--- src/rtl/div_radix4_seq.sv ---
// Iterative radix-4 unsigned fixed-point divider, Q = floor(X*2^WF / D).
// Two quotient bits per enabled cycle, remainder out, div-by-zero and overflow flags.
//
// Ports:
//   CLK, RST (async, active-high), CE (clock enable; low freezes everything)
//   in_valid/in_ready + din_x, din_d  : operand handshake (ready only in IDLE)
//   out_valid/out_ready + dout, rem    : result handshake, held until taken
//   dz  : divisor was zero, dout saturated to all ones
//   ovf : quotient would not fit in WL bits, dout saturated to all ones
module div_radix4_seq #(
  parameter int WL = 24,
  parameter int WF = 23
) (
  input  logic          CLK,
  input  logic          RST,
  input  logic          CE,
  input  logic          in_valid,
  output logic          in_ready,
  input  logic [WL-1:0] din_x,
  input  logic [WL-1:0] din_d,
  output logic          out_valid,
  input  logic          out_ready,
  output logic [WL-1:0] dout,
  output logic [WL-1:0] rem,
  output logic          dz,
  output logic          ovf
);

  localparam int N  = (WL + 1) / 2;
  localparam int W2 = 2 * N;
  localparam int DW = WL + WF + 1;
  localparam int CW = $clog2(N + 1);
  localparam int TW = WL + 2;

  typedef enum logic [1:0] {
    S_IDLE = 2'd0,
    S_CALC = 2'd1,
    S_DONE = 2'd2
  } state_t;

  state_t        r_state;
  logic [CW-1:0] r_cnt;
  logic [WL-1:0] r_p;
  logic [WL-1:0] r_d;
  logic [W2-1:0] r_sh;
  logic [W2-1:0] r_q;
  logic          r_in_ready;
  logic          r_out_valid;
  logic [WL-1:0] r_dout;
  logic [WL-1:0] r_rem;
  logic          r_dz;
  logic          r_ovf;

  logic [DW-1:0] w_dvd;
  logic [WL-1:0] w_p0;
  logic [WL-1:0] w_hi;
  logic          w_isz;
  logic          w_isovf;
  logic          w_acc;
  logic [TW-1:0] w_t;
  logic [TW-1:0] w_d1;
  logic [TW-1:0] w_d2;
  logic [TW-1:0] w_d3;
  logic [TW-1:0] w_sub;
  logic [1:0]    w_dig;
  logic [WL-1:0] w_pn;
  logic [W2-1:0] w_qn;

  // Full dividend X*2^WF with one spare top bit so odd WL gets
  // its leading pad digit. Everything above the low 2N bits is
  // already below D (no overflow), so it preloads the remainder.
  assign w_dvd   = DW'(din_x) << WF;
  assign w_p0    = WL'(w_dvd >> W2);
  assign w_hi    = din_x >> (WL - WF);
  assign w_isz   = (din_d == '0);
  assign w_isovf = (w_hi >= din_d);
  assign w_acc   = in_valid & r_in_ready;

  // T = 4P + next two dividend bits; P < D keeps T < 4D.
  assign w_t  = {r_p, r_sh[W2-1 -: 2]};
  assign w_d1 = TW'(r_d);
  assign w_d2 = w_d1 << 1;
  assign w_d3 = w_d1 + w_d2;

  // Exact digit selection: largest multiple of D not above T.
  always_comb begin
    w_dig = 2'd0;
    w_sub = '0;
    if (w_t >= w_d3) begin
      w_dig = 2'd3;
      w_sub = w_d3;
    end else if (w_t >= w_d2) begin
      w_dig = 2'd2;
      w_sub = w_d2;
    end else if (w_t >= w_d1) begin
      w_dig = 2'd1;
      w_sub = w_d1;
    end
  end

  assign w_pn = WL'(w_t - w_sub);
  assign w_qn = {r_q[W2-3:0], w_dig};

  always_ff @(posedge CLK or posedge RST) begin
    if (RST) begin
      r_state     <= S_IDLE;
      r_cnt       <= '0;
      r_p         <= '0;
      r_d         <= '0;
      r_sh        <= '0;
      r_q         <= '0;
      r_in_ready  <= 1'b0;
      r_out_valid <= 1'b0;
      r_dout      <= '0;
      r_rem       <= '0;
      r_dz        <= 1'b0;
      r_ovf       <= 1'b0;
    end else if (CE) begin
      unique case (r_state)
        S_IDLE: begin
          r_in_ready <= 1'b1;
          if (w_acc) begin
            r_in_ready <= 1'b0;
            r_d        <= din_d;
            r_dz       <= 1'b0;
            r_ovf      <= 1'b0;
            if (w_isz) begin
              r_state     <= S_DONE;
              r_out_valid <= 1'b1;
              r_dout      <= '1;
              r_rem       <= '0;
              r_dz        <= 1'b1;
            end else if (w_isovf) begin
              r_state     <= S_DONE;
              r_out_valid <= 1'b1;
              r_dout      <= '1;
              r_rem       <= '0;
              r_ovf       <= 1'b1;
            end else begin
              r_state <= S_CALC;
              r_cnt   <= '0;
              r_p     <= w_p0;
              r_sh    <= w_dvd[W2-1:0];
              r_q     <= '0;
            end
          end
        end
        S_CALC: begin
          r_p   <= w_pn;
          r_sh  <= {r_sh[W2-3:0], 2'b00};
          r_q   <= w_qn;
          r_cnt <= r_cnt + 1'b1;
          if (r_cnt == CW'(N - 1)) begin
            r_state     <= S_DONE;
            r_out_valid <= 1'b1;
            r_dout      <= w_qn[WL-1:0];
            r_rem       <= w_pn;
          end
        end
        S_DONE: begin
          if (out_ready) begin
            r_state     <= S_IDLE;
            r_out_valid <= 1'b0;
            r_in_ready  <= 1'b1;
          end
        end
        default: begin
          r_state    <= S_IDLE;
          r_in_ready <= 1'b0;
        end
      endcase
    end
  end

  assign in_ready  = r_in_ready;
  assign out_valid = r_out_valid;
  assign dout      = r_dout;
  assign rem       = r_rem;
  assign dz        = r_dz;
  assign ovf       = r_ovf;

endmodule

--- config.mk ---
export PLATFORM = asap7
export DESIGN_NAME = div_radix4_seq
export DESIGN_NICKNAME = d
export VERILOG_FILES = /design/src/rtl/div_radix4_seq.sv
export SDC_FILE = /design/constraint.sdc
export NUM_CORES = 1
export LEC_CHECK = 0
export BUFFER_PORTS_ARGS = -buffer_cell BUFx2_ASAP7_75t_R
export CAP_MARGIN = 10
export CORE_MARGIN = 1
export CORE_UTILIZATION = 60
export CORNER = TC
export DETAILED_ROUTE_END_ITERATION = 6
export PLACE_DENSITY = 0.89
export SETUP_SLACK_MARGIN = 5.0
export SLEW_MARGIN = 20
export SYNTH_ARGS = -nofsm -noshare
export SYNTH_HDL_FRONTEND = slang
export SYNTH_SLANG_ARGS = --single-unit
--- constraint.sdc ---
# times in ps, capacitances in fF
create_clock -name CLK -period 1900 [get_ports CLK]
set_clock_uncertainty 20 [all_clocks]
set_input_delay 0 -clock CLK [delete_from_list [all_inputs] [get_ports CLK]]
set_output_delay 0 -clock CLK [all_outputs]
set_load 2 [all_outputs]
--- asap7_excerpts/config.mk ---
# From asap7/config.mk (excerpt)
# The design's config.mk overrides what is set with ?=.
export DONT_USE_CELLS          = *x1p*_ASAP7* *xp*_ASAP7*
export DONT_USE_CELLS          += SDF* ICG*
export IO_PLACER_H             ?= M4
export IO_PLACER_V             ?= M5
export MIN_ROUTING_LAYER       ?= M2
export MIN_CLK_ROUTING_LAYER   ?= M4
export MAX_ROUTING_LAYER       ?= M7
--- asap7_excerpts/tech.lef ---
# From asap7/lef/asap7_tech_1x_201209.lef (excerpt)
LAYER M1
  TYPE ROUTING ;
  DIRECTION VERTICAL ;
  PITCH 0.036 ;
  WIDTH 0.018 ;
END M1
LAYER M2
  TYPE ROUTING ;
  DIRECTION HORIZONTAL ;
  WIDTH 0.018 ;
  PITCH 0.045 0.036 ;
END M2
LAYER M3
  TYPE ROUTING ;
  DIRECTION VERTICAL ;
  PITCH 0.036 ;
  WIDTH 0.018 ;
END M3
LAYER M4
  TYPE ROUTING ;
  DIRECTION HORIZONTAL ;
  PITCH 0.048 ;
  WIDTH 0.024 ;
END M4
LAYER M5
  TYPE ROUTING ;
  DIRECTION VERTICAL ;
  PITCH 0.048 ;
  WIDTH 0.024 ;
END M5
LAYER M6
  TYPE ROUTING ;
  DIRECTION HORIZONTAL ;
  PITCH 0.064 ;
  WIDTH 0.032 ;
END M6
LAYER M7
  TYPE ROUTING ;
  DIRECTION VERTICAL ;
  PITCH 0.064 ;
  WIDTH 0.032 ;
  TYPE ROUTING ;
  DIRECTION VERTICAL ;
END M7
# From asap7/lef/asap7sc7p5t_28_R_1x_220121a.lef (excerpt)
SITE asap7sc7p5t
  CLASS CORE ;
  SIZE 0.054 BY 0.270 ;
END asap7sc7p5t
--- asap7_excerpts/setRC.tcl ---
# From asap7/setRC.tcl (excerpt)
# Resistance in kohm and capacitance in fF, per um of wire. Final timing uses extracted values instead.
set_layer_rc -layer M2 -resistance 4.62311E-02 -capacitance 1.84542E-01
set_layer_rc -layer M3 -resistance 3.63251E-02 -capacitance 1.53955E-01
set_layer_rc -layer M4 -resistance 2.03083E-02 -capacitance 1.89434E-01
set_layer_rc -layer M5 -resistance 1.93005E-02 -capacitance 1.71593E-01
set_layer_rc -layer M6 -resistance 1.18619E-02 -capacitance 1.76146E-01
set_layer_rc -layer M7 -resistance 1.25311E-02 -capacitance 1.47030E-01
set_wire_rc -signal -resistance 3.23151E-02 -capacitance 1.73323E-01
set_wire_rc -clock -resistance 5.13971E-02 -capacitance 1.44549E-01
--- asap7_excerpts/cells.lib ---
/* An excerpt, not the whole library; the values are those that the flow read. It holds, for a
   selection of cell families, the type with the most total area after synthesis of the first run.
   Some cells of the worst setup path after synthesis of the first run are included. Delay tables
   are given for some arcs of that path, cut to the rows and columns near its slews and loads. Of an
   arc's conditions, only those that set its delay on the path are kept. Units and nominal
   conditions, the same in each file, are given once. Other cells, attributes and tables are
   omitted. */
/* asap7/lib/NLDM/asap7sc7p5t_AO_RVT_TT_nldm_211120.lib.gz */
library (asap7sc7p5t_AO_RVT_TT_nldm_211120) {
  delay_model : table_lookup;
  capacitive_load_unit (1,ff);
  leakage_power_unit : "1pW";
  time_unit : "1ps";
  voltage_unit : "1V";
  nom_temperature : 25;
  nom_voltage : 0.7;
  operating_conditions (PVT_0P7V_25C) {
    process : 1;
    temperature : 25;
    voltage : 0.7;
  }
  lu_table_template (delay_template_7x7_x1) {
    variable_1 : input_net_transition;
    variable_2 : total_output_net_capacitance;
  }
  cell (AO21x1_ASAP7_75t_R) {
    area : 0.08748;
    leakage_power () {
      value : 121.333;
    }
    pin (Y) {
      direction : output;
      function : "(A1 * A2) + (B)";
    }
    pin (A1) {
      direction : input;
      capacitance : 0.556025;
    }
    pin (A2) {
      direction : input;
      capacitance : 0.57002;
    }
    pin (B) {
      direction : input;
      capacitance : 0.570737;
    }
  }
  cell (AO22x2_ASAP7_75t_R) {
    area : 0.1458;
    pin (Y) {
      direction : output;
      function : "(A1 * A2) + (B1 * B2)";
      timing () {
        related_pin : "B1";
        timing_sense : positive_unate;
        timing_type : combinational;
        when : "(!A1 * A2 * B2)";
        cell_fall (delay_template_7x7_x1) {
          index_1 ("5, 10, 20, 40");
          index_2 ("1.44, 2.88, 5.76");
          values ( \
            "26.075, 29.6046, 35.3945", \
            "27.6212, 31.1223, 36.8891", \
            "30.5679, 34.0833, 39.8921", \
            "37.2346, 40.7668, 46.4842" \
          );
        }
      }
    }
    pin (A1) {
      direction : input;
      capacitance : 0.510194;
    }
    pin (A2) {
      direction : input;
      capacitance : 0.558678;
    }
    pin (B1) {
      direction : input;
      capacitance : 0.546109;
    }
    pin (B2) {
      direction : input;
      capacitance : 0.584891;
    }
  }
}
/* asap7/lib/NLDM/asap7sc7p5t_INVBUF_RVT_TT_nldm_220122.lib.gz */
library (asap7sc7p5t_INVBUF_RVT_TT_nldm_211120) {
  lu_table_template (delay_template_7x7_x1) {
    variable_1 : input_net_transition;
    variable_2 : total_output_net_capacitance;
  }
  cell (INVx1_ASAP7_75t_R) {
    area : 0.04374;
    pin (Y) {
      direction : output;
      function : "!A";
      timing () {
        related_pin : "A";
        timing_sense : negative_unate;
        timing_type : combinational;
        cell_fall (delay_template_7x7_x1) {
          index_1 ("10, 20");
          index_2 ("5.76, 11.52");
          values ( \
            "24.1492, 42.761", \
            "27.697, 46.399" \
          );
        }
      }
    }
    pin (A) {
      direction : input;
      capacitance : 0.619928;
    }
  }
}
/* asap7/lib/NLDM/asap7sc7p5t_OA_RVT_TT_nldm_211120.lib.gz */
library (asap7sc7p5t_OA_RVT_TT_nldm_211120) {
  lu_table_template (delay_template_7x7_x1) {
    variable_1 : input_net_transition;
    variable_2 : total_output_net_capacitance;
  }
  cell (OA211x2_ASAP7_75t_R) {
    area : 0.11664;
    pin (Y) {
      direction : output;
      function : "(A1 * B * C) + (A2 * B * C)";
      timing () {
        related_pin : "B";
        timing_sense : positive_unate;
        timing_type : combinational;
        when : "(A1 * A2 * C)";
        cell_fall (delay_template_7x7_x1) {
          index_1 ("10, 20");
          index_2 ("1.44, 2.88, 5.76");
          values ( \
            "36.8354, 40.8781, 47.2683", \
            "40.1358, 44.159, 50.5925" \
          );
        }
      }
    }
    pin (A1) {
      direction : input;
      capacitance : 0.488092;
    }
    pin (A2) {
      direction : input;
      capacitance : 0.516908;
    }
    pin (B) {
      direction : input;
      capacitance : 0.393812;
    }
    pin (C) {
      direction : input;
      capacitance : 0.404454;
    }
  }
  cell (OA21x2_ASAP7_75t_R) {
    area : 0.10206;
    leakage_power () {
      value : 177.822;
    }
    pin (Y) {
      direction : output;
      function : "(A1 * B) + (A2 * B)";
    }
    pin (A1) {
      direction : input;
      capacitance : 0.554684;
    }
    pin (A2) {
      direction : input;
      capacitance : 0.584891;
    }
    pin (B) {
      direction : input;
      capacitance : 0.572654;
    }
  }
}
/* asap7/lib/NLDM/asap7sc7p5t_SEQ_RVT_TT_nldm_220123.lib */
library (asap7sc7p5t_SEQ_RVT_TT_nldm_220123) {
  lu_table_template (delay_template_7x7) {
    variable_1 : input_net_transition;
    variable_2 : total_output_net_capacitance;
  }
  cell (DFFASRHQNx1_ASAP7_75t_R) {
    area : 0.37908;
    leakage_power () {
      value : 288.555;
    }
    pin (QN) {
      direction : output;
      function : "IQN";
      timing () {
        related_pin : "CLK";
        timing_sense : non_unate;
        timing_type : rising_edge;
        cell_rise (delay_template_7x7) {
          index_1 ("5, 10");
          index_2 ("1.44, 2.88");
          values ( \
            "56.4726, 65.0016", \
            "58.1956, 66.7304" \
          );
        }
      }
    }
    pin (CLK) {
      direction : input;
      capacitance : 0.462899;
    }
    pin (D) {
      direction : input;
      capacitance : 0.561679;
    }
    pin (RESETN) {
      direction : input;
      capacitance : 0.73979;
    }
    pin (SETN) {
      direction : input;
      capacitance : 1.07945;
    }
    ff (IQN,IQNN) {
      clear : "!SETN";
      clocked_on : "CLK";
      next_state : "!D";
      preset : "!RESETN";
    }
  }
}
/* asap7/lib/NLDM/asap7sc7p5t_SIMPLE_RVT_TT_nldm_211120.lib.gz */
library (asap7sc7p5t_SIMPLE_RVT_TT_nldm_211120) {
  lu_table_template (delay_template_7x7_x1) {
    variable_1 : input_net_transition;
    variable_2 : total_output_net_capacitance;
  }
  cell (FAx1_ASAP7_75t_R) {
    area : 0.20412;
    pin (CON) {
      direction : output;
      function : "(!A * !B) + (!A * !CI) + (!B * !CI)";
      timing () {
        related_pin : "B";
        timing_sense : negative_unate;
        timing_type : combinational;
        when : "(A * !CI)";
        cell_fall (delay_template_7x7_x1) {
          index_1 ("10, 20, 40");
          index_2 ("0.72, 1.44, 2.88, 5.76");
          values ( \
            "17.213, 21.5257, 29.8683, 46.3445", \
            "20.4718, 24.7767, 33.1976, 49.7263", \
            "26.1427, 31.0518, 39.6323, 56.3047" \
          );
        }
      }
    }
    pin (SN) {
      direction : output;
      function : "(A * B * !CI) + (A * !B * CI) + (!A * B * CI) + (!A * !B * !CI)";
    }
    pin (A) {
      direction : input;
      capacitance : 1.82696;
    }
    pin (B) {
      direction : input;
      capacitance : 1.99671;
    }
    pin (CI) {
      direction : input;
      capacitance : 1.49446;
    }
  }
  cell (OR4x1_ASAP7_75t_R) {
    area : 0.10206;
    pin (Y) {
      direction : output;
      function : "(A) + (B) + (C) + (D)";
      timing () {
        related_pin : "A";
        timing_sense : positive_unate;
        timing_type : combinational;
        cell_fall (delay_template_7x7_x1) {
          index_1 ("10, 20, 40, 80");
          index_2 ("0.72, 1.44, 2.88, 5.76");
          values ( \
            "32.5444, 36.6141, 43.2247, 54.2586", \
            "34.8746, 38.9533, 45.5377, 56.5837", \
            "40.6072, 44.657, 51.1899, 62.2446", \
            "49.3428, 53.5045, 60.4767, 71.8602" \
          );
        }
      }
    }
    pin (A) {
      direction : input;
      capacitance : 0.596175;
    }
    pin (B) {
      direction : input;
      capacitance : 0.551855;
    }
    pin (C) {
      direction : input;
      capacitance : 0.547777;
    }
    pin (D) {
      direction : input;
      capacitance : 0.567232;
    }
  }
  cell (XNOR2x2_ASAP7_75t_R) {
    area : 0.16038;
    leakage_power () {
      value : 236.537;
    }
    pin (Y) {
      direction : output;
      function : "(A * B) + (!A * !B)";
      timing () {
        related_pin : "B";
        timing_sense : positive_unate;
        timing_type : combinational;
        when : "A";
        cell_fall (delay_template_7x7_x1) {
          index_1 ("10, 20");
          index_2 ("1.44, 2.88, 5.76");
          values ( \
            "27.3931, 31.0147, 36.94", \
            "29.8218, 33.4497, 39.3716" \
          );
        }
      }
    }
    pin (A) {
      direction : input;
      capacitance : 0.972655;
    }
    pin (B) {
      direction : input;
      capacitance : 0.940348;
    }
  }
}
### Yosys cells after proc, flatten, opt, wreduce, memory -nomap -nowiden

Cells that the tools add are included.

| storage, ports and cells | value |
|---|---|
| register bits | 152 |
| bits in latches | 0 |
| memory bits (writable) | 0 |
| ROM bits | 0 |
| output and inout bits | 52 |
| memories kept | 0 |

| operators by class | value |
|---|---|
| add/subtract/negate cells | 3 |
| multiply operators | 0 |
| div/mod/pow operators | 0 |
| order comparisons | 4 |
| eq/ne operators | 9 |
| shifts and indexed selects | 0 |
| muxes and demuxes | 50 |
| bitwise gates (word level) | 2 |
| reductions and logical operators | 10 |

Operators by type and width:

| cell | number |
|---|---|
| 24-bit two-way mux | 17 |
| 24-bit one-hot mux with 2 select lines | 4 |
| 22-bit two-way mux | 3 |
| 22-bit one-hot mux with 2 select lines | 1 |
| 24-bit by 25-bit adder with 26-bit output | 1 |
| 26-bit by 24-bit >= comparator with 1-bit output | 1 |
| 26-bit by 25-bit >= comparator with 1-bit output | 1 |
| 26-bit >= comparator | 1 |
| 23-bit by 24-bit >= comparator with 1-bit output | 1 |
| 24-bit zero test | 1 |
| 24-bit subtractor | 1 |
| 2-bit two-way mux | 7 |
| 4-bit two-way mux | 3 |
| 1-bit two-way mux | 11 |
| 2-bit inequality test (second input constant) | 5 |
| 5-bit AND reduction | 2 |
| 4-bit one-hot mux with 2 select lines | 1 |
| 1-bit one-hot mux with 3 select lines | 2 |
| 2-bit one-hot mux with 3 select lines | 1 |
| 3-bit AND reduction | 2 |
| 6-bit AND reduction | 1 |
| 4-bit by 1-bit adder with 4-bit output (second input constant) | 1 |
| 4-bit == test (second input constant) | 1 |
| 4-bit AND reduction | 1 |
| other kinds (8) | 8 |

### Depth between registers and ports, before layout

Gate-level depths: netlist of the first run.

| logic depth | value |
|---|---|
| word-level depth | 7 |
| depth in mapped cells | 28 |

### Worst setup path before layout of the first run

No wires, ideal clock.

| path | value |
|---|---|
| kind | reg2reg |
| from | register r_d[4] |
| to | register r_rem[20], in the netlist rem[20] |
| setup time | 18.8 ps |
| arrival time | 879.8 ps |
| data required time | 1861.2 ps |
| slack | 981.3 ps |
| cell stages (with the launch flop) | 28 |
| buffers on the path | 3 |
| path through | DFFASRHQNx1 > BUFx6f > INVx1 > OR4x1 > AO21x1 > AO21x1 > NAND2x1 > XNOR2x2 > XNOR2x2 > OA211x2 > AO221x1 > AO22x2 > NOR2x2 > BUFx2 > BUFx2 > OA21x2 > OA22x2 > FAx1 > MAJx2 > MAJx2 > OA21x2 > OA211x2 > OA21x2 > OR4x1 > OA211x2 > XOR2x2 > AO21x1 > OA21x2 |

| between the ends | value |
|---|---|
| word-level cells in the longest chain between the ends | 7 |
| elaborated cells between the ends (all ways) | 10 |
| those cells by class | add/sub: 2; order compare: 3; mux: 5 |

RTL lines:

| element | RTL line | RTL |
|---|---|---|
| start, declared | 44 | `logic [WL-1:0] r_d;` |
| start signal, assigned | 124 | `r_d <= din_d;` |
| parallel branches: the longest is 3 deep, another holds 24-bit by 25-bit adder with 26-bit output | n/a |  |
| 24-bit two-way mux (*) | 89 | `if (w_t >= w_d3) begin` |
| 24-bit subtractor (*) | 101 | `assign w_pn = WL'(w_t - w_sub);` |
| 24-bit two-way mux (*) | 153 | `if (r_cnt == CW'(N - 1)) begin` |
| 24-bit one-hot mux with 2 select lines (*) | 119 | `unique case (r_state)` |
| end signal, assigned | 157 | `r_rem <= w_pn;` |
| end, declared | 50 | `logic [WL-1:0] r_rem;` |

Mark *: on every way between the ends. The select of a mux whose other input is x is not followed.
A chain may end at the register's enable or synchronous reset.

### Worst setup path after layout of the first run

| path | value |
|---|---|
| from | register r_d[9] |
| to | register r_p[20] |

| between the ends | value |
|---|---|
| word-level cells in the longest chain between the ends | 6 |
| elaborated cells between the ends (all ways) | 9 |
| those cells by class | add/sub: 2; order compare: 3; mux: 4 |

RTL lines:

| element | RTL line | RTL |
|---|---|---|
| parallel branches: the longest is 3 deep, another holds 24-bit by 25-bit adder with 26-bit output | n/a |  |
| 24-bit two-way mux (*) | 89 |  |
| 24-bit subtractor (*) | 101 |  |
| 24-bit one-hot mux with 2 select lines (*) | 119 |  |
| end signal, assigned | 142 | `r_p <= w_p0;` |
| end signal, assigned | 149 | `r_p <= w_pn;` |
| end, declared | 43 | `logic [WL-1:0] r_p;` |

Mark *: on every way between the ends.

### Use of the excerpt's cells after synthesis of the first run

Cells by type:

| library cell | number | area of all instances (µm²) |
|---|---|---|
| DFFASRHQNx1 | 129 | 48.901 |
| OA21x2 | 145 | 14.799 |
| XNOR2x2 | 68 | 10.906 |
| AO21x1 | 103 | 9.010 |
| INVx1 | 132 | 5.774 |
| OA211x2 | 26 | 3.033 |
| OR4x1 | 18 | 1.837 |
| FAx1 | 1 | 0.204 |
| AO22x2 | 1 | 0.146 |
| other types (44) | 680 | 77.784 |
| all cells | 1303 | 172.394 |

### Worst setup path after synthesis of the first run, arc by arc

No wires, ideal clock.

| launch | value |
|---|---|
| kind | reg2reg |
| clock arrival at the launching flip-flop | 0.0 ps |

Arc by arc:

| library cell | timing arc | transitions | input transition (ps) | load capacitance (fF) | arc delay (ps) | arrival at the output (ps) |
|---|---|---|---|---|---|---|
| DFFASRHQNx1 | CLK to QN | rise to rise | 0.0 | 2.81 | 62.8 | 62.8 |
| BUFx6f | A to Y | rise to rise | 38.7 | 6.66 | 27.5 | 90.4 |
| INVx1 | A to Y | rise to fall | 14.9 | 6.51 | 28.3 | 118.7 |
| OR4x1 | A to Y | fall to fall | 45.5 | 1.53 | 46.3 | 165.0 |
| AO21x1 | A2 to Y | fall to fall | 20.2 | 2.25 | 29.3 | 194.3 |
| AO21x1 | A1 to Y | fall to fall | 19.8 | 1.94 | 29.2 | 223.6 |
| NAND2x1 | B to Y | fall to rise | 17.7 | 0.97 | 13.8 | 237.3 |
| XNOR2x2 | A to Y | rise to fall | 16.3 | 3.59 | 42.5 | 279.8 |
| XNOR2x2 | B to Y | fall to fall | 19.2 | 0.98 | 28.5 | 308.3 |
| OA211x2 | B to Y | fall to fall | 10.5 | 0.48 | 34.3 | 342.6 |
| AO221x1 | C to Y | fall to fall | 12.3 | 0.54 | 30.2 | 372.8 |
| AO22x2 | B1 to Y | fall to fall | 11.0 | 3.66 | 33.0 | 405.8 |
| [... 4 more ...] | n/a | n/a | n/a | n/a | n/a | n/a |
| OA22x2 | B1 to Y | rise to rise | 8.7 | 2.00 | 24.7 | 553.0 |
| FAx1 | B to CON | rise to fall | 14.8 | 1.96 | 26.1 | 579.1 |
| MAJx2 | B to Y | fall to fall | 39.5 | 0.96 | 37.9 | 617.0 |
| MAJx2 | C to Y | fall to fall | 11.0 | 1.39 | 28.9 | 645.9 |
| OA21x2 | A1 to Y | fall to fall | 12.1 | 2.56 | 28.3 | 674.3 |
| OA211x2 | A1 to Y | fall to fall | 15.1 | 1.53 | 34.3 | 708.6 |
| OA21x2 | A1 to Y | fall to fall | 15.9 | 2.66 | 29.5 | 738.2 |
| OR4x1 | A to Y | fall to fall | 15.4 | 0.39 | 31.9 | 770.1 |
| OA211x2 | B to Y | fall to fall | 11.7 | 0.96 | 36.1 | 806.1 |
| XOR2x2 | B to Y | fall to rise | 14.0 | 1.14 | 34.9 | 841.0 |
| AO21x1 | A2 to Y | rise to rise | 11.4 | 0.57 | 18.1 | 859.1 |
| OA21x2 | B to Y | rise to rise | 10.3 | 0.56 | 20.8 | 879.8 |

| end of the path | value |
|---|---|
| arrival time | 879.8 ps |
| data required time | 1861.2 ps |
| slack | 981.3 ps |

==> flow_results.org, run 1 <==
** Outcome
- Status :: finished, violations left
- Failing checks :: hold timing

** Synthesis
- The cell count after synthesis came out at 1303.
- Summed over its instances, the top area cell type makes up 28.4% of the synthesized netlist area.
- For this run, the leading register cell type out of synthesis is DFFASRHQNx1_ASAP7_75t_R.
- Most area-hungry cell type in the Yosys netlist :: DFFASRHQNx1_ASAP7_75t_R
- Yosys attributes the largest share of cell area to DFFASRHQNx1_ASAP7_75t_R 28%, OA21x2_ASAP7_75t_R 8.6%, XNOR2x2_ASAP7_75t_R 6.3%.
- The average instance in the mapped netlist occupies 0.132 µm².
- Flip-flop and latch count after synthesis :: 129
- Of all flip-flops after synthesis, the portion carrying an async set or reset was 100%.
- After synthesis the cells add up to 172 µm².
- After synthesis, flip-flops and latches occupy 28.4% of the total area.
- The number of different library cells used by synthesis comes to 53.
- For this run, the number of Yosys warnings is 1.

** Critical path
- In this run the worst path has a maximum fanout of 28.
- Kind of start point of the critical path :: flop
- In this run the worst setup path begins at r_d[9].
- For the worst flop-to-flop path, the logic depth is 24.
- CP arrival :: 1098 ps
- FF-to-FF setup slack :: 848 ps
- The startpoint identified for the worst register-to-register timing path is r_d[9].
- Classification of the worst setup path :: reg2reg
- Termination of the worst setup path :: r_p[20]
- Data required time at the worst endpoint :: 1946 ps
- In this run the critical register-to-register path is captured at r_p[20].
- The worst setup path is captured at a flop.

** Floorplanning
- X dimension of the die :: 19.0 µm
- The die covers 359 µm².
- Std-Cell Core Area :: 283 µm²
- Ports placed on the boundary :: 105
- After floorplanning, the core was divided into 62 placement rows.
- Once the floorplan was initialized, standard cells occupied 60.9% of the core.
- The die is 19.0 µm tall.

** Final layout
- For this run, the number of standard cells in the final layout without fillers is 1820.
- Area added between synthesis and finish :: 18.2%
- Count of nets after finishing :: 1737
- Ratio of cells with drive above 1 in the final layout :: 48.8%
- The number of antenna diodes in the final layout is 0.
- Fill cell count :: 1130

** Place
- Worst slack after detailed placement :: 881 ps
- In this run the tool buffered the top-level ports with 104 buffer cells.
- DP Wirelength :: 2.95 mm
- Final weighted congestion in routability-driven placement :: 0.619
- The number of placed instances, taps included, is 1555.

** Flow run
- The tool flagged a number of max-cap violations equal to 0.

** STA
- Setup-violating endpoint count in the final report :: 0
- The final-report max-slew violation count came to 0.
- Final number of hold-violating endpoints :: 4
- Counting I/O delays and the setup requirement, the final critical path takes 1052 ps.
- PnR worst setup slack :: 848 ps
- At the pin with the least slew margin, the transition time is 243 ps.
- Unrepaired setup endpoints after global routing :: false
- Dividing the final minimum period by the clock period gives 55.4%.
- WHS :: -2.83 ps
- Setup TNS :: 0 ps
- Headroom to the max-slew limit :: 24.0%
- Peak Freq :: 950 MHz

** Route
- Routed vias/inst :: 8.35
- For this run, design rule violations remaining after detail routing come to 0.
- In this run, the number of DRC markers left after iteration 0 of detailed routing was 541.
- Before antenna repair, the detailed router went through 4 iterations.
- Average wire per cell in the routed design :: 2.58 µm
- Wirelength, routed :: 4.70 mm
- Summing over every cut layer, the via total after detailed routing is 15200.
- Routed Antenna Nets :: 0

** Clock tree
- Buffers from clock root to sink, at most :: 2
- Number of buffers added by the clock tree synthesis step :: 17
- CTS tree :: done
- Root buffer selected by CTS :: BUFx4_ASAP7_75t_R
- Hold buffer count at CTS :: 229
- Postcts setup bufs :: 0
- For the worst-skew pair, the clock arrives at the later sink with an insertion delay of 87 ps.
- Clock transition at the registers of the reported paths :: 20 ps
- Clock tree sinks :: 129
- In this run the number of H-tree levels came out at 4.

** Global route
- Global-route wire length before repair :: 7.12 mm
- The number of global-route vias before repair is 13200.
- Total GRT Usage :: 15.4%
- For this run the aggregate overflow at the end of global routing stands at 0.
- Entering global routing, the biggest net connects 66 pins.

** Worst hold path
- In this run the worst hold path is classified as in2async.
==> synthesized netlist by cell type, types with 8 or more instances <==
| library cell | number |
|---|---|
| BUFx6f_ASAP7_75t_R | 17 |
| BUFx2_ASAP7_75t_R | 74 |
| MAJx2_ASAP7_75t_R | 50 |
| XOR2x2_ASAP7_75t_R | 29 |
| NAND2x1_ASAP7_75t_R | 53 |
| OAI22x1_ASAP7_75t_R | 29 |
| AND2x2_ASAP7_75t_R | 45 |
| AO22x1_ASAP7_75t_R | 20 |
| XNOR2x1_ASAP7_75t_R | 8 |
| AND3x1_ASAP7_75t_R | 19 |
| INVx1_ASAP7_75t_R | 132 |
| AO221x1_ASAP7_75t_R | 41 |
| NOR2x1_ASAP7_75t_R | 22 |
| OR4x1_ASAP7_75t_R | 18 |
| AOI22x1_ASAP7_75t_R | 37 |
| DFFASRHQNx1_ASAP7_75t_R | 129 |
| OR5x1_ASAP7_75t_R | 12 |
| OR3x1_ASAP7_75t_R | 43 |
| OA21x2_ASAP7_75t_R | 145 |
| AND4x1_ASAP7_75t_R | 9 |
| OR2x2_ASAP7_75t_R | 48 |
| OA22x2_ASAP7_75t_R | 13 |
| XNOR2x2_ASAP7_75t_R | 68 |
| OA211x2_ASAP7_75t_R | 26 |
| BUFx3_ASAP7_75t_R | 8 |
| AOI21x1_ASAP7_75t_R | 18 |
| AO21x1_ASAP7_75t_R | 103 |
| OAI21x1_ASAP7_75t_R | 24 |
==> flip-flops by register name, summed over array words and instances, names as in the netlist <==
name       cells
dout          24
r_cnt          4
r_d           24
r_state        2
r_sh           1
in_ready       1
r_p           24
out_valid      1
ovf            1
dz             1
rem           24
r_q           22
==> cells by family (layout without fill, tap and decap cells) <==
| family | Yosys count | in the layout | share of synthesized area (%) |
|---|---|---|---|
| buffers and inverters | 245 | 510 | 9.18 |
| AND/OR/NAND/NOR | 282 | 282 | 15.1 |
| flip-flops | 129 | 129 | 28.4 |
| XOR/XNOR | 105 | 105 | 9.84 |
| adder cells (fa/ha/maj) | 51 | 51 | 3.92 |
| AO/OA/AOI/OAI | 490 | 490 | 33.6 |
| other | 1 | 129 | 0.0254 |
==> area by class of cell <==
class | count | area, µm² | share of cell area (%)
tie | 129 | 5.64 | 2.77
clock buffer | 17 | 3.37 | 1.65
timing repair buffer | 344 | 25.7 | 12.6
inverter | 134 | 5.92 | 2.91
multi-input combinational | 928 | 108 | 52.8
clock inverter | 15 | 2.97 | 1.46
tap | 124 | 3.62 | 1.77
sequential | 129 | 48.9 | 24.0
==> worst min path at each step <==
stage,start,endpoint,depth (start not counted)
after detailed placement,din_d[1],r_d[1],2
after floorplan,din_d[0],r_d[0],1
after global placement,din_d[1],r_d[1],2
final,RST,r_q[18],7
after CTS,din_d[15],r_d[15],6
after global routing,din_d[15],r_d[15],6
==> worst max-delay path, stage by stage, from the launching register on <==
cell and delay, ps:
DFFASRHQNx1_ASAP7_75t_R 123, INVx1_ASAP7_75t_R 75, OR5x1_ASAP7_75t_R 68, AND3x1_ASAP7_75t_R 24, AO221x1_ASAP7_75t_R 42, NAND2x1_ASAP7_75t_R 20, XNOR2x2_ASAP7_75t_R 42, XNOR2x2_ASAP7_75t_R 29
OA211x2_ASAP7_75t_R 37, AO221x1_ASAP7_75t_R 31, AO22x2_ASAP7_75t_R 34, NOR2x2_ASAP7_75t_R 54, OA21x2_ASAP7_75t_R 40, OA22x2_ASAP7_75t_R 26, FAx1_ASAP7_75t_R 29, MAJx2_ASAP7_75t_R 39
MAJx2_ASAP7_75t_R 30, OA21x2_ASAP7_75t_R 31, OA211x2_ASAP7_75t_R 36, OA21x2_ASAP7_75t_R 32, OR4x1_ASAP7_75t_R 34, OA211x2_ASAP7_75t_R 37, XOR2x2_ASAP7_75t_R 36, AO21x1_ASAP7_75t_R 21
OA21x2_ASAP7_75t_R 22
==> layout by cell type, fill, tap and decap left out, types with 48 or more instances in the layout <==
master	instances
BUFx2_ASAP7_75t_R	332
OA21x2_ASAP7_75t_R	145
INVx1_ASAP7_75t_R	131
DFFASRHQNx1_ASAP7_75t_R	129
TIEHIx1_ASAP7_75t_R	129
AO21x1_ASAP7_75t_R	103
XNOR2x2_ASAP7_75t_R	68
NAND2x1_ASAP7_75t_R	53
MAJx2_ASAP7_75t_R	50
OR2x2_ASAP7_75t_R	48
==> routing by layer <==
| layer | global-route usage, % | routed length (µm) | vias up | part of all wire [%] |
|---|---|---|---|---|
| M1 | - | - | 5268 | - |
| M6 | 0 | 3 | 0 | 0.064 |
| M5 | 3.71 | 168 | 4 | 3.6 |
| M7 | 0 | 0 | - | 0 |
| M2 | 32.8 | 1350 | 8107 | 29 |
| M3 | 34.1 | 2470 | 1608 | 53 |
| M4 | 3.84 | 706 | 210 | 15 |
==> through the flow <==
stage | instance area [µm²] | hold WS, ps | util [%]
after global placement | 180 | 10.8 | 63.5
after floorplan | 178 | -9.33 | -
after detailed placement | 180 | 10.7 | 63.6
after global routing | 204 | 0.349 | 72.0
after CTS | 203 | 0.300 | 71.8
final | 204 | -2.83 | 72.0
Power of run 1 is not shown: default switching activity piles up to over one toggle a cycle in this logic, so the estimate is an artifact.
==> inputs of run 2 (changes only) <==
--- a/config.mk
+++ b/config.mk
@@ -5,13 +5,14 @@
 export SDC_FILE = /design/constraint.sdc
 export NUM_CORES = 1
 export LEC_CHECK = 0
+export ABC_AREA = 1
 export BUFFER_PORTS_ARGS = -buffer_cell BUFx2_ASAP7_75t_R
 export CAP_MARGIN = 10
 export CORE_MARGIN = 1
-export CORE_UTILIZATION = 60
+export CORE_UTILIZATION = 56
 export CORNER = TC
 export DETAILED_ROUTE_END_ITERATION = 6
-export PLACE_DENSITY = 0.89
+export PLACE_DENSITY = 0.86
 export SETUP_SLACK_MARGIN = 5.0
 export SLEW_MARGIN = 20
 export SYNTH_ARGS = -nofsm -noshare
==> constraint.sdc (replaced) <==
# times in ps, capacitances in fF
create_clock -name CLK -period 880 [get_ports CLK]
set_clock_uncertainty 20 [all_clocks]
set_input_delay 0 -clock CLK [delete_from_list [all_inputs] [get_ports CLK]]
set_output_delay 0 -clock CLK [all_outputs]
set_load 2 [all_outputs]
==> flow_results.org, run 2 <==
** Outcome
- Status :: complete, no violations

** Synthesis
- In the synthesized netlist the async set-or-reset flop fraction comes to 100%.
- Synth top area share :: 23.6%
- Cell with the most instances after synthesis :: INVx1_ASAP7_75t_R
- Number of warning messages in the yosys log :: 1
- Yosys attributes the largest share of cell area to DFFASRHQNx1_ASAP7_75t_R 24%, OAI21x1_ASAP7_75t_R 11%, AOI21x1_ASAP7_75t_R 9.8%.
- Sequential fraction of the synthesis area :: 23.6%
- Synthesis handed over a netlist of 1813 instances.
- The netlist uses 31 different library cells.
- The mapped netlist covers 207 µm².
- Flip-flop and latch count after synthesis :: 129
- Most common library cells after synthesis :: 322 x INVx1_ASAP7_75t_R, 216 x NOR2x1_ASAP7_75t_R, 197 x OAI21x1_ASAP7_75t_R
- After synthesis, the mean cell area works out to 0.114 µm².
- Most area-hungry cell type in the Yosys netlist :: DFFASRHQNx1_ASAP7_75t_R
- Among all flip-flop cells after synthesis, the most frequent one is DFFASRHQNx1_ASAP7_75t_R.

** Final layout
- Relative to the synthesized area, the layout overhead comes to 20.2%.
- Leading cell type in the layout, fill and taps excluded :: BUFx2_ASAP7_75t_R
- Final std cell area, no fill :: 249 µm²
- Count of nets after finishing :: 2343
- The count of cells in the finished layout, fillers not included, comes to 2442.
- The library cells used most frequently in the layout, excluding fill and tap cells, are 364 x BUFx2_ASAP7_75t_R, 319 x INVx1_ASAP7_75t_R, 215 x NOR2x1_ASAP7_75t_R.
- The repair_antennas step left the layout with diodes totalling 0.
- Ratio of cells with drive above 1 in the final layout :: 27.7%

** Route
- Wl on M2 :: 1.62 mm
- Count of vias placed by the detailed router :: 18500
- After detailed routing, the number of vias per cell comes to 7.58.
- After detailed routing, the number of remaining DRC violations is 0.
- Wirelength, routed :: 5.81 mm
- Wire segments on M4 add up to 901 µm in the final route.
- Routed signal wires occupy layers up through M7.
- Routed Antenna Nets :: 0
- Detailed router's first-iteration violation count :: 372
- Pre-Repair DR Iteration Count :: 4
- M3 Wirelength :: 3.05 mm
- Average wire per cell in the routed design :: 2.38 µm

** Global route
- Entering global routing, the biggest net connects 73 pins.
- Global routing finished with a remaining overflow of 0.
- The number of global-route vias before repair came to 16800.
- Total GRT Usage :: 15.3%
- The first global-routing pass estimated 8.82 mm of wire.

** Clock tree
- Clock Latency Late Sink :: 94 ps
- Buffers from clock root to sink, at most :: 2
- TritonCTS created 17 clock buffers.
- The clock tree synthesis step divided the H-tree into 4 levels.
- In this run the clock root is driven by a BUFx4_ASAP7_75t_R.
- TritonCTS built the clock tree.
- Clock-pin slew was measured on the worst setup and hold paths at 19 ps.
- The tree built by TritonCTS fans out to 129 sinks.

** Flow run
- Max-cap violations in this run came to 0.

** Critical path
- STA classifies the critical path startpoint as a flop.
- The critical path in this run is classified as reg2reg.
- Data on the critical path arrives at its endpoint at 904 ps.
- Library cell contributing the largest single delay on the critical path :: DFFASRHQNx1_ASAP7_75t_R
- Along the worst path, the maximum fanout reaches 29.
- By instance count, the cell type seen most on the critical path is OAI21x1_ASAP7_75t_R.
- The largest single stage delay on the critical path is 88 ps.
- The worst register-to-register path has a depth of 27.
- Data required time at the worst endpoint :: 927 ps
- The worst setup path is captured at a flop.

** STA
- Headroom to the max-slew limit :: 33.9%
- Setup TNS :: 0 ps
- The final-report max-slew violation count is 0.
- Setup violations remaining at the end of the flow were counted as 0.
- Setup repair after global routing left no endpoint under its margin.
- WHS :: 1.65 ps
- The number of hold-slack violations in the final timing report was 0.
- Final clock period utilization by the worst path :: 97.4%
- Crit path time final :: 857 ps
- Static timing analysis puts the maximum clock frequency at 1170 MHz.
- Slew at the pin closest to its max-slew limit :: 212 ps

** Floorplanning
- Ports placed on the boundary :: 105
- Die Outline Area :: 451 µm²
- In this run the horizontal extent of the chip is 21.2 µm.
- Initial cell density of the core :: 57.1%
- The floorplan has 70 rows.
- Floorplan die height :: 21.2 µm
- Std-Cell Core Area :: 362 µm²

** Place
- Count of port buffers added during placement :: 104
- In this run, placement finished with an instance count of 2115.
- Routability-driven placement finished with a final weighted congestion of 0.647.
- DP Wirelength :: 4.13 mm
- Instance area after placement :: 220 µm²

** Worst hold path
- Type of the worst min-delay path :: in2async
==> run 2: cell count changes after synthesis, sizes merged, moves of 43 or more <==
| cell | before | now |
|---|---|---|
| INV | 134 | 329 |
| NOR2 | 23 | 216 |
| OAI21 | 24 | 197 |
| AOI21 | 18 | 174 |
| NAND2 | 54 | 187 |
| OA21 | 145 | 43 |
| XNOR2 | 76 | 24 |
| OR2 | 49 | 6 |
==> run 2: per-stage QoR <==
stage	setup slack (ps)	util [%]
after floorplan	122	-
after global placement	60.8	60.6
after detailed placement	37.6	60.6
after CTS	15.5	67.7
after global routing	5.58	68.7
final	22.6	68.7
==> run 2: logic make-up (layout without fill, tap and decap cells) <==
kind of cell	Yosys count	after routing	share of synthesized area [%]
AO/OA/AOI/OAI	626	626	35.1
AND/OR/NAND/NOR	554	554	24.6
buffers and inverters	416	777	10.1
flip-flops	129	129	23.6
XOR/XNOR	74	74	5.73
adder cells (fa/ha/maj)	13	13	0.859
other	1	129	0.0211
==> run 2: cell type report <==
type | count | area (µm²)
clock buffer | 17 | 3.37
clock inverter | 15 | 3.59
fill | 1506 | 113
inverter | 329 | 14.6
multi-input combinational | 1267 | 137
sequential | 129 | 48.9
tap | 140 | 4.08
tie | 129 | 5.64
timing repair buffer | 416 | 31.5
==> run 2: repair_timing <==
action                     CTS  global route
setup buffers                0            34
hold endpoints to repair   151             4
setup endpoints to repair    0            18
hold buffers               257             4
==> run 2: path summary, 6_finish.rpt <==
| check | start | end | slack (ps) |
|---|---|---|---|
| worst min-delay path | RST | r_p[16] | 2 |
| max in group asynchronous | RST | ovf | 774 |
| worst min register to register | r_q[20] | dout[22] | 31 |
| min in group CLK | din_x[11] | r_p[10] | 4 |
| worst max register to register | r_d[11] | r_p[19] | 23 |
| worst max-delay path | r_d[11] | r_p[19] | 23 |
==> run 2: metal layers <==
layer  vias to the layer above  global-route usage (%)
M5                           4                    3.97
M6                           2                   0.373
M4                         221                    4.34
M3                        1808                    33.5
M7                           -                  0.0248
M1                        6748                       -
M2                        9734                    31.9
==> run 2: critical path: cells and delay by family (launching register included) <==
| family | cells | cell delay (ps) |
|---|---|---|
| AO/OA/AOI/OAI | 15 | 376 |
| AND/OR/NAND/NOR | 6 | 143 |
| buffers and inverters | 5 | 133 |
| flip-flops | 1 | 88 |
| XOR/XNOR | 1 | 44 |
Power of run 2 is left out for the same reason.
==> inputs of run 3 (changes only) <==
--- a/config.mk
+++ b/config.mk
@@ -8,12 +8,12 @@
 export ABC_AREA = 1
 export BUFFER_PORTS_ARGS = -buffer_cell BUFx2_ASAP7_75t_R
 export CAP_MARGIN = 10
-export CORE_MARGIN = 1
+export CORE_MARGIN = 3
 export CORE_UTILIZATION = 56
 export CORNER = TC
 export DETAILED_ROUTE_END_ITERATION = 6
-export PLACE_DENSITY = 0.86
-export SETUP_SLACK_MARGIN = 5.0
+export PLACE_DENSITY = 0.87
+export SETUP_SLACK_MARGIN = 40.0
 export SLEW_MARGIN = 20
 export SYNTH_ARGS = -nofsm -noshare
 export SYNTH_HDL_FRONTEND = slang
==> flow_results.org, run 3 (synthesis results as in run 2) <==
** Critical path
- Origin of the worst setup path :: r_d[12]
- STA classifies the critical path startpoint as a flop.
- Crit Reg-Reg Startpoint :: r_d[12]
- Data on the critical path arrives at its endpoint at 888 ps.
- The critical path is of the reg2reg type.
- The worst register-to-register path ends at r_p[11].
- The number of cells on the worst reg-to-reg path is 23.
- The worst setup path is captured at a flop.
- In this run the worst path has a maximum fanout of 29.
- In this run the register-to-register setup slack is 39 ps.
- STA puts the critical path data required time at 926 ps.

** Clock tree
- Clock tree synthesis selected as its root buffer the cell BUFx4_ASAP7_75t_R.
- Clock Latency Late Sink :: 89 ps
- The clock drives 129 sinks.
- In this run the deepest clock path goes through 2 buffers.
- TritonCTS built the clock tree.
- Number of buffers added by the clock tree synthesis step :: 17
- Clock-pin slew was measured on the worst setup and hold paths at 18 ps.
- H-tree levels :: 4

** Floorplanning
- The initialized floorplan defines 70 standard-cell rows.
- The floorplan step set the die height to 25.2 µm.
- During I/O placement, the number of pins put on the boundary was 105.
- X dimension of the die :: 25.2 µm
- Initial cell density of the core :: 57.1%
- Die Outline Area :: 636 µm²
- Std-Cell Core Area :: 362 µm²

** Flow run
- Max Cap Violations :: 0

** Place
- During placement, the flow inserted port buffers numbering 104.
- After legalization and detailed placement, the total HPWL measured 4.38 mm.
- The congestion estimate from routability-driven global placement came to 0.634.

** Route
- Pre-Repair DR Iteration Count :: 4
- In the routed design, unresolved DRC markers number 0.
- For this block, the routed nets add up to 6.24 mm of wire.
- The count of nets left with antenna violations once routing finished came out at 0.
- Average wire per cell in the routed design :: 2.54 µm
- Routed vias/inst :: 7.80
- Count of vias placed by the detailed router :: 19200
- For this block, the initial DRC count from the detailed router was 357.

** STA
- Headroom to the max-slew limit :: 25.4%
- Final number of hold-violating endpoints :: 3
- Unrepaired setup endpoints after global routing :: true
- Slew at the pin closest to its max-slew limit :: 239 ps
- Crit path time final :: 841 ps
- The tightest hold path in the finished design has a slack of -1.13 ps.
- Setup-violating endpoint count in the final report :: 0
- Max-slew violation count :: 0
- Based on the critical path, the design can be clocked at up to 1190 MHz.
- Setup TNS :: 0 ps
- Final clock period utilization by the worst path :: 95.6%

** Final layout
- Count of nets after finishing :: 2358
- Relative to the synthesized area, the layout overhead comes to 20.9%.
- The filler cells instantiated in the layout total 1405.
- The repair_antennas step left the layout with diodes totalling 0.
- Sequential cell area :: 48.9 µm²
- Area of the multi-input gates :: 137 µm²
- The post-route netlist has 28.4% of its cells at a drive strength greater than 1.
- Leaving out fill and tap cells, the most frequent cell in the layout is BUFx2_ASAP7_75t_R.
- Most used cells in the layout excluding fill and tap cells :: 355 x BUFx2_ASAP7_75t_R, 316 x INVx1_ASAP7_75t_R, 213 x NOR2x1_ASAP7_75t_R

** Global route
- Largest net degree at the start of global routing :: 85
- After global routing the overflow that remains totals 0.
- The first global-routing pass estimated 9.11 mm of wire.
- Across every metal layer, demand over resource in global routing totals 11.1%.
- Vias in the first global route :: 16900

** Outcome
- Failing checks :: hold timing
- Status :: finished, violations left

** Worst hold path
- Type of the worst min-delay path :: in2async
run 3: metrics by stage:
stage / cell area [µm²] / setup slack [ps] / hold WS, ps / utilization [%] / cells
2_1_floorplan: 213 / 122 / -13.8 / - / 1941
3_3_place_gp: 220 / 46.8 / 5.66 / 60.6 / 2115
3_5_place_dp: 220 / 26.7 / 5.76 / 60.6 / 2115
4_1_cts: 247 / 42.8 / 0.0609 / 68.2 / 2423
5_1_grt: 250 / 31.9 / 0.293 / 69.1 / 2457
6_report: 250 / 38.5 / -1.13 / 69.1 / 2457
run 3: what timing repair did:
item | 4_1_cts | 5_1_grt
endpoints found under the setup margin | 17 | 37
hold buffers | 251 | 0
pin swaps | 0 | 9
cloned | 0 | 1
setup buffers | 25 | 33
gates resized for setup | 0 | 8
hold endpoints to repair | 126 | 0
run 3: cell type report:
| class | count | share of cell area, % |
|---|---|---|
| clock buffers | 18 | 1.43 |
| clock inverters | 14 | 1.23 |
| inverters | 329 | 5.84 |
| multi-input cells | 1267 | 54.9 |
| flip-flops and latches | 129 | 19.5 |
| well taps | 140 | 1.63 |
| tie cells | 129 | 2.25 |
| repair buffers | 431 | 13.2 |
run 3: worst max-delay path, stage by stage, from the launching register on:
cell and delay [ps]:
DFFASRHQNx1_ASAP7_75t_R 86, XOR2x2_ASAP7_75t_R 48, NAND2x1_ASAP7_75t_R 31, NOR2x1_ASAP7_75t_R 30, AOI21x1_ASAP7_75t_R 25, OAI21x1_ASAP7_75t_R 23
AOI21x1_ASAP7_75t_R 27, NOR2x1_ASAP7_75t_R 25, XOR2x2_ASAP7_75t_R 43, OAI21x1_ASAP7_75t_R 21, NOR2x1_ASAP7_75t_R 21, AOI21x1_ASAP7_75t_R 19
BUFx3_ASAP7_75t_R 47, AOI21x1_ASAP7_75t_R 41, OAI21x1_ASAP7_75t_R 28, NAND2x2_ASAP7_75t_R 31, NOR2x1_ASAP7_75t_R 29, AOI21x1_ASAP7_75t_R 35
OAI21x1_ASAP7_75t_R 28, AOI21x1_ASAP7_75t_R 29, OAI21x1_ASAP7_75t_R 14, AO21x1_ASAP7_75t_R 36, OAI21x1_ASAP7_75t_R 15, BUFx2_ASAP7_75t_R 26
run 3: worst max-delay path by stage:
stage | slack (ps) | to
6_report | 39 | r_p[11]
3_3_place_gp | 47 | r_p[18]
3_5_place_dp | 27 | r_p[18]
5_1_grt | 32 | r_p[11]
2_1_floorplan | 122 | r_p[18]
4_1_cts | 43 | r_p[11]
run 3: layer usage:
layer	GRT usage, %	vias up	wire length (µm)	share of wire, %
M1	-	6777	-	-
M7	0	-	4	0.064
M3	24.7	1998	3250	52
M4	3.94	283	1040	17
M6	0	2	8	0.13
M5	2.77	4	248	4.0
M2	21.8	10100	1690	27
Power of run 3 is left out for the same reason.
